File: src/rtl/stream_loader_pkg.sv
// Shared definitions for the stream loader.
// State encoding for the load FSM.
package stream_loader_pkg;

  typedef logic [1:0] state_t;

  localparam state_t S_IDLE  = 2'd0;
  localparam state_t S_LOAD  = 2'd1;
  localparam state_t S_FLUSH = 2'd2;
  localparam state_t S_DONE  = 2'd3;

endpackage

File: src/rtl/sum_acc.sv
// Modular accumulator for the running load checksum.
// Ports: clk, reset (async low), clr, en, din -> sum.
module sum_acc #(
  parameter int DATA_W = 8
) (
  input  logic              clk,
  input  logic              reset,
  input  logic              clr,
  input  logic              en,
  input  logic [DATA_W-1:0] din,
  output logic [DATA_W-1:0] sum
);

  always_ff @(posedge clk or negedge reset) begin
    if (!reset) begin
      sum <= '0;
    end else if (clr) begin
      sum <= '0;
    end else if (en) begin
      sum <= sum + din;
    end
  end

endmodule

File: src/rtl/stream_loader.sv
// Streams framed words into consecutive RAM addresses from a base.
// Ports: load ctrl in, valid/ready stream in, RAM write strobe out, status.
module stream_loader
  import stream_loader_pkg::*;
#(
  parameter int DATA_W = 8,
  parameter int ADDR_W = 9,
  parameter int WRAP   = 0
) (
  input  logic              clk,
  input  logic              reset,
  input  logic              load_start,
  input  logic [ADDR_W-1:0] load_base,
  input  logic [ADDR_W:0]   load_len,
  input  logic              abort,
  input  logic              in_valid,
  input  logic [DATA_W-1:0] in_data,
  output logic              in_ready,
  output logic              write_rq,
  output logic [ADDR_W-1:0] addrOut,
  output logic [DATA_W-1:0] dataOut,
  output logic              busy,
  output logic              done,
  output logic              overflow,
  output logic [DATA_W-1:0] checksum
);

  localparam logic WRAP_EN = (WRAP != 0);

  state_t state;
  state_t state_nx;

  logic [ADDR_W-1:0] cur_addr;
  logic [ADDR_W:0]   count;
  logic [ADDR_W:0]   len_q;
  logic [ADDR_W:0]   count_inc;
  logic              accept;
  logic              start_ok;
  logic              last;
  logic              at_top;
  logic              ovf_hit;

  assign in_ready  = (state == S_LOAD);
  assign busy      = (state != S_IDLE);
  assign done      = (state == S_DONE);
  assign accept    = in_valid & in_ready;
  assign start_ok  = load_start & (state == S_IDLE);
  assign count_inc = count + 1'b1;
  assign last      = (count_inc == len_q);
  assign at_top    = &cur_addr;
  // Stepping past the top without wrap ends the load after this word.
  assign ovf_hit   = at_top & ~WRAP_EN;

  always_comb begin
    state_nx = state;
    unique case (1'b1)
      state == S_IDLE: begin
        if (load_start) begin
          state_nx = (load_len == '0) ? S_DONE : S_LOAD;
        end
      end
      state == S_LOAD: begin
        if (abort) begin
          state_nx = S_IDLE;
        end else if (accept && (ovf_hit || last)) begin
          state_nx = S_FLUSH;
        end
      end
      state == S_FLUSH: begin
        state_nx = abort ? S_IDLE : S_DONE;
      end
      default: begin
        state_nx = S_IDLE;
      end
    endcase
  end

  always_ff @(posedge clk or negedge reset) begin
    if (!reset) begin
      state    <= S_IDLE;
      cur_addr <= '0;
      count    <= '0;
      len_q    <= '0;
      overflow <= 1'b0;
      write_rq <= 1'b0;
      addrOut  <= '0;
      dataOut  <= '0;
    end else begin
      state    <= state_nx;
      write_rq <= accept;
      if (start_ok) begin
        cur_addr <= load_base;
        len_q    <= load_len;
        count    <= '0;
        overflow <= 1'b0;
      end else if (accept) begin
        addrOut  <= cur_addr;
        dataOut  <= in_data;
        cur_addr <= cur_addr + 1'b1;
        count    <= count_inc;
        if (ovf_hit) begin
          overflow <= 1'b1;
        end
      end
    end
  end

  sum_acc #(
    .DATA_W (DATA_W)
  ) u_sum (
    .clk   (clk),
    .reset (reset),
    .clr   (start_ok),
    .en    (accept),
    .din   (in_data),
    .sum   (checksum)
  );

endmodule

File: config.mk
export PLATFORM = asap7
export DESIGN_NAME = stream_loader
export DESIGN_NICKNAME = d
export VERILOG_FILES = /design/src/rtl/stream_loader_pkg.sv /design/src/rtl/sum_acc.sv /design/src/rtl/stream_loader.sv
export SDC_FILE = /design/constraint.sdc
export NUM_CORES = 1
export LEC_CHECK = 0
export ABC_AREA = 1
export CAP_MARGIN = 20
export CELL_PAD_IN_SITES_DETAIL_PLACEMENT = 1
export CELL_PAD_IN_SITES_GLOBAL_PLACEMENT = 1
export CORE_UTILIZATION = 38
export CORNER = BC
export DETAILED_ROUTE_END_ITERATION = 6
export DONT_BUFFER_PORTS = 1
export PLACE_DENSITY_LB_ADDON = 0.1
export SLEW_MARGIN = 20
export SYNTH_ARGS = -nofsm -noshare
export SYNTH_HDL_FRONTEND = slang
export SYNTH_SLANG_ARGS = --single-unit
File: constraint.sdc
# times in ps, capacitances in fF
create_clock -name clk -period 795 [get_ports clk]
set_clock_uncertainty 20 [all_clocks]
set_input_delay 79.5 -clock clk [delete_from_list [all_inputs] [get_ports clk]]
set_output_delay 79.5 -clock clk [all_outputs]
set_load 0.5 [all_outputs]
==> results of run 1 <==
[metrics by stage]
step | utilization | power [mW]
final | 0.427 | 0.526
after detailed placement | 0.415 | 0.447
after CTS | 0.427 | 0.531
after floorplan | - | 0.427
after global routing | 0.427 | 0.551
after global placement | 0.415 | 0.445
[worst max path at each step]
stage                           from           end  slack (ps)  depth (start not counted)
after floorplan           in_data[0]  u_sum.sum[7]         457                         13
after global placement      in_valid      count[0]         407                          5
after detailed placement    in_valid      count[0]         401                          5
after CTS                   state[0]      count[0]         407                          6
after global routing        state[0]      count[0]         389                          6
final                       state[0]      count[0]         413                          6
[worst max-delay path, stage by stage (launching register included)]
cell and delay (ps):
DFFASRHQNx1 54, INVx1 18, AND3x1 99, NOR2x1 88
INVx1 52, NOR2x1 14, AO21x1 19
[flip-flops by register name, indices dropped and copies added, names as in the netlist]
signal     flops
count         10
u_sum.sum      8
len_q         10
addrOut        9
overflow       1
dataOut        8
state          2
cur_addr       9
write_rq       1
[area by class of cell]
cell class | instances | area share
multi-input cells | 218 | 0.426
flip-flops and latches | 58 | 0.397
inverters | 74 | 0.0589
tie cells | 58 | 0.0458
well taps | 84 | 0.0442
clock buffers | 13 | 0.0247
clock inverters | 2 | 0.00263
repair buffers | 1 | 0.00131
[routing by layer]
layer | vias up | wire length (um)
M5 | 0 | 58
M4 | 48 | 104
M3 | 148 | 461
M6 | 0 | 0
M1 | 1227 | -
M7 | - | 0
M2 | 1812 | 418
[what timing repair did]
item,4_1_cts,5_1_grt
resized for setup,0,0
endpoints found under the hold margin,58,0
hold buffers,1,0
setup buffers,0,0
endpoints found under the setup margin,0,0
[kinds of logic (layout without fill, tap and decap cells)]
kind of cell,Yosys count,count (layout)
buffers and inverters,89,90
AND/OR/NAND/NOR,114,114
flip-flops,58,58
AO/OA/AOI/OAI,89,89
adder cells (fa/ha/maj),5,5
other,1,58
XOR/XNOR,10,10
[power breakdown]
part	total [mW]	internal [mW]	switching, mW	leakage (nW)
Combinational	0.241	0.109	0.132	16.4
Sequential	0.203	0.162	0.0409	6.44
Clock	0.0817	0.0414	0.0404	1.14
[cells in the final DEF, fill, tap and decap left out, types with 9 or more instances in the layout]
master       Yosys  layout
AO21x1          36      36
AND3x1          18      18
OAI21x1         12      12
AOI21x1         10      10
AO32x1          13      13
NAND2x1         26      26
INVx1           72      72
NOR2x1          39      39
TIEHIx1          1      58
BUFx4            0       9
NAND3x1         10      10
DFFASRHQNx1     58      58
==> flow_metrics.tcl, run 1 <==
set metrics [dict create \
    status "finished clean" \
    p_leak_nw 24.0 \
    dieArea_um2 182 \
    place_hpwl_um 753 \
    start_util 0.386 \
    routabilityCongestion 0.537 \
    r2r_slack_ps 413 \
    drv_slew 0 \
    hp-class "in -> reg" \
    use_m4 0.0380 \
    busiest_layer "M2" \
    ir_worst_vdd_uv 2080 \
    grt_pass1_vias 3159 \
    holdWs_ps 13.0 \
    post-place-ws_ps 401 \
    globalRouteOverflowTotal 0 \
    wl_um 1040 \
    finalHoldViolations 0 \
    synth_comb_area_leader "simple AND/OR/NAND/NOR gates" \
    placementRows 42 \
    yosysSeqAreaShare 0.438 \
    synth_adder_area_share 0.0189 \
    yosys_warnings 1 \
    hold_path_startpoint "load_len[7]" \
    ios 62 \
    vias 3235 \
    syn_inst 366 \
    clock_latency_ps 46 \
    rr_worst_depth 6 \
    final_cell_area_um2 55.4 \
    placedInstanceArea_um2 53.9 \
    hold_depth 1 \
    min_delay_worst_endpoint "len_q[7]" \
    dominantRegCellSynth "DFFASRHQNx1" \
    layout.cells.non_filler 508 \
    ys_seq_elements 58 \
    r2r-start "state[0]" \
    path_class "reg -> reg" \
    maxSlewHeadroom 0.316 \
    m3_usage 0.135 \
    cts_tree "built" \
    endpoint_kind "register" \
    die_y_um 13.5 \
    drv_cap 0 \
    clkTransAtPathRegs_ps 15 \
    synth_simple_gate_area_frac 0.230 \
    synth_compound_area_frac 0.190 \
    regArea_um2 22.0 \
    remaining_drc_errors 0 \
    nets 456 \
    nFillCells 824 \
    power_density_mw_per_mm2 9490 \
    fmaxAchievable_ghz 2.62 \
    multi_input_area_um2 23.6 \
    die_x_um 13.5 \
    synth_top_area_frac 0.438 \
    io_buffer_count 0 \
    dr.pass1.iters 4 \
    place_inst 492 \
    period_share 0.481 \
    cts_sinks 58 \
    cts_max_path_buffers 2 \
    core_um2 130 \
    synthTopCellsByArea "DFFASRHQNx1 44%, NOR2x1 6.8%, AO21x1 6.3%" \
    grt_setup_unrepaired "false" \
    yosys.area.top_type "DFFASRHQNx1" \
    rr_endpoint "count[0]" \
    drive_above_1_share 0.111 \
    critPathLaunchType "register" \
    async_flop_share 1.00 \
    critPathArrivalTime_ps 403 \
    netlist_top_cells_count "72 x INVx1, 58 x DFFASRHQNx1, 39 x NOR2x1" \
    drtIter0Drc 123 \
    grt_usage 0.0734 \
    setup_viol 0 \
    use_m2 0.156 \
    synth.distinct_cells 31 \
    tightestPinTransition_ps 219 \
    worstPathRequired_ps 816 \
    syn_avg_cell_area_um2 0.137 \
    synth_xor_area_frac 0.0320 \
    cts-root-buf "BUFx4" \
    cts-buffers-inserted 9 \
    grt_pass1_wl_um 1630 \
    htreeDepth 3 \
    routed_via_density 6.37 \
    setup_ws_ps 413 \
    wl_per_cell_um 2.05 \
    critPathMaxFanout 35 \
    synthToLayoutAreaGrowth_pct 10.5 \
    syn-cell-area_um2 50.2 \
    drtAntennaViolNets 0 \
    finalCriticalPeriod_ps 382 \
    diodes 0 \
    grt_max_degree 59 \
    yosysMostFrequentCell "INVx1" \
    tns_ps 0 \
]
Power figures use the tool's default switching activity.
==> inputs of run 2 (changes only) <==
==> constraint.sdc (replaced) <==
# times in ps, capacitances in fF
create_clock -name clk -period 380 [get_ports clk]
set_clock_uncertainty 20 [all_clocks]
set_input_delay 38 -clock clk [delete_from_list [all_inputs] [get_ports clk]]
set_output_delay 38 -clock clk [all_outputs]
set_load 0.5 [all_outputs]
==> run 2 against run 1 <==
Sequential share of layout area decreased by 3.9 points. Sequential power increased by 110%. Power increased by 130%. Die area unchanged. Worst setup slack got worse by 370 ps. Core utilization increased by 4.7 points. Worst hold slack got worse by 11 ps. Register-to-register slack got worse by 370 ps. Design area increased by 11%. Wire length increased by 6.5%. Clock power increased by 140%.
==> flow_metrics.tcl, run 2 (same netlist as run 1, synthesis figures left out) <==
set metrics [dict create \
    critPathLaunch "u_sum.sum[0]" \
    fmaxAchievable_ghz 2.98 \
    cts_resized 0 \
    path_depth 15 \
    setup_viol 0 \
    routabilityCongestion 0.534 \
    grt_usage 0.0792 \
    r2r-start "u_sum.sum[0]" \
    remaining_drc_errors 0 \
    die_y_um 13.5 \
    largestRegisters "count x10, len_q x10" \
    total_power_mw 1.20 \
    placementRows 42 \
    rr_endpoint "u_sum.sum[7]" \
    crit_top_cell "FAx1" \
    htreeDepth 3 \
    worstPathRequired_ps 392 \
    drv_slew 0 \
    cts_sinks 58 \
    routed_via_density 6.25 \
    globalRouteOverflowTotal 0 \
    path_buf_inv 4 \
    cp_top_family "adder cells" \
    hold_path_startpoint "load_start" \
    drv_cap 0 \
    rr_worst_depth 15 \
    wl_m3_um 525 \
    period_share 0.883 \
    wl_m2_um 443 \
    core_um2 130 \
    grt_max_degree 59 \
    wl_per_cell_um 1.89 \
    dieArea_um2 182 \
    cpMaxStageDelayCell "DFFASRHQNx1" \
    vias 3668 \
    diodes 0 \
    nFillCells 920 \
    postCtsSetupBuffers 0 \
    hp-class "in -> reg" \
    cts-root-buf "BUFx4" \
    final_common_cell "BUFx2" \
    tns_ps 0 \
    nets 536 \
    drtAntennaViolNets 0 \
    cts_tree "built" \
    critPathMaxFanout 3 \
    power_density_mw_per_mm2 19500 \
    maxSlewHeadroom 0.389 \
    grt_pass1_wl_um 1800 \
    drtIter0Drc 87 \
    layout_common_cells "80 x BUFx2, 72 x INVx1, 58 x DFFASRHQNx1, 58 x TIEHIx1, 39 x NOR2x1" \
    ios 62 \
    path_class "reg -> reg" \
    critPathArrivalTime_ps 348 \
    status "finished clean" \
    clock_latency_ps 46 \
    grt_setup_unrepaired "false" \
    p_leak_nw 28.0 \
    critPathLaunchType "register" \
    synthToLayoutAreaGrowth_pct 22.7 \
    grt_pass1_vias 3692 \
    cts_max_path_buffers 2 \
    finalHoldViolations 0 \
    place_hpwl_um 770 \
    start_util 0.386 \
    finalCriticalPeriod_ps 336 \
    clkTransAtPathRegs_ps 15 \
    tightestPinTransition_ps 196 \
    die_x_um 13.5 \
    io_buffer_count 0 \
    ir_worst_vdd_uv 4750 \
    cts-buffers-inserted 9 \
    r2r_slack_ps 44 \
    drive_above_1_share 0.250 \
    worstPathCellList "INVx1, NAND2x1, FAx1, INVx1, FAx1, NAND2x1, OA21x2, INVx1, MAJx2, FAx1, FAx1, XOR2x2, XNOR2x2, AO32x1, BUFx2" \
    dr.pass1.iters 4 \
    cp_slowest_stage_delay_ps 40 \
    endpoint_kind "register" \
    wl_um 1110 \
    crit_end "u_sum.sum[7]" \
    routed-wl-m4_um 97 \
]
run 2: repair_timing:
action | CTS | global route
hold buffers | 79 | 0
endpoints found under the hold margin | 96 | 0
setup endpoints to repair | 0 | 0
run 2: cell type report:
class                           instances  area, um2  share of cell area
Multi-Input combinational cell        218       23.6               0.384
Sequential cell                        58       22.0               0.357
Timing Repair Buffer                   81       5.93              0.0964
Inverter                               74       3.27              0.0531
Tie cell                               58       2.54              0.0412
Tap cell                               84       2.45              0.0398
Clock buffer                           13       1.69              0.0275
Clock inverter                          1     0.0729             0.00118
run 2: report_power, final:
group | internal [mW] | switching, mW | leakage, nW
clock | 0.114 | 0.0840 | 1.46
sequential | 0.340 | 0.0868 | 6.44
combinational | 0.277 | 0.299 | 20.1
total | 0.730 | 0.470 | 28.0
run 2: layer usage:
metal | track usage | part of all wire
M2 | 0.171 | 0.40
M3 | 0.158 | 0.47
M4 | 0.0331 | 0.087
M5 | 0.0265 | 0.041
M6 | 0 | 0
M7 | 0 | 0
run 2: tightest hold or removal path, stage by stage:
cell     delay, ps
BUFx2           14
INVx1            9
AO21x1          14
OAI21x1          5
run 2: through the flow:
stage           util  instances  hold slack [ps]  worst slack [ps]  cell area [um2]
6_report       0.474        587             2.45              44.4             61.6
5_1_grt        0.474        587            0.568              31.9             61.6
4_1_cts        0.474        587            0.670              44.2             61.6
3_5_place_dp   0.416        494             2.47              61.6             54.0
3_3_place_gp   0.416        494             2.53              63.4             54.0
2_1_floorplan      -        423             1.10              72.2             52.7
run 2: worst min path at each step:
stage,cells past startpoint,to
after floorplan,0,addrOut[0]
after global placement,0,count[6]
after detailed placement,0,count[6]
after CTS,4,state[0]
after global routing,4,state[0]
final,4,state[0]
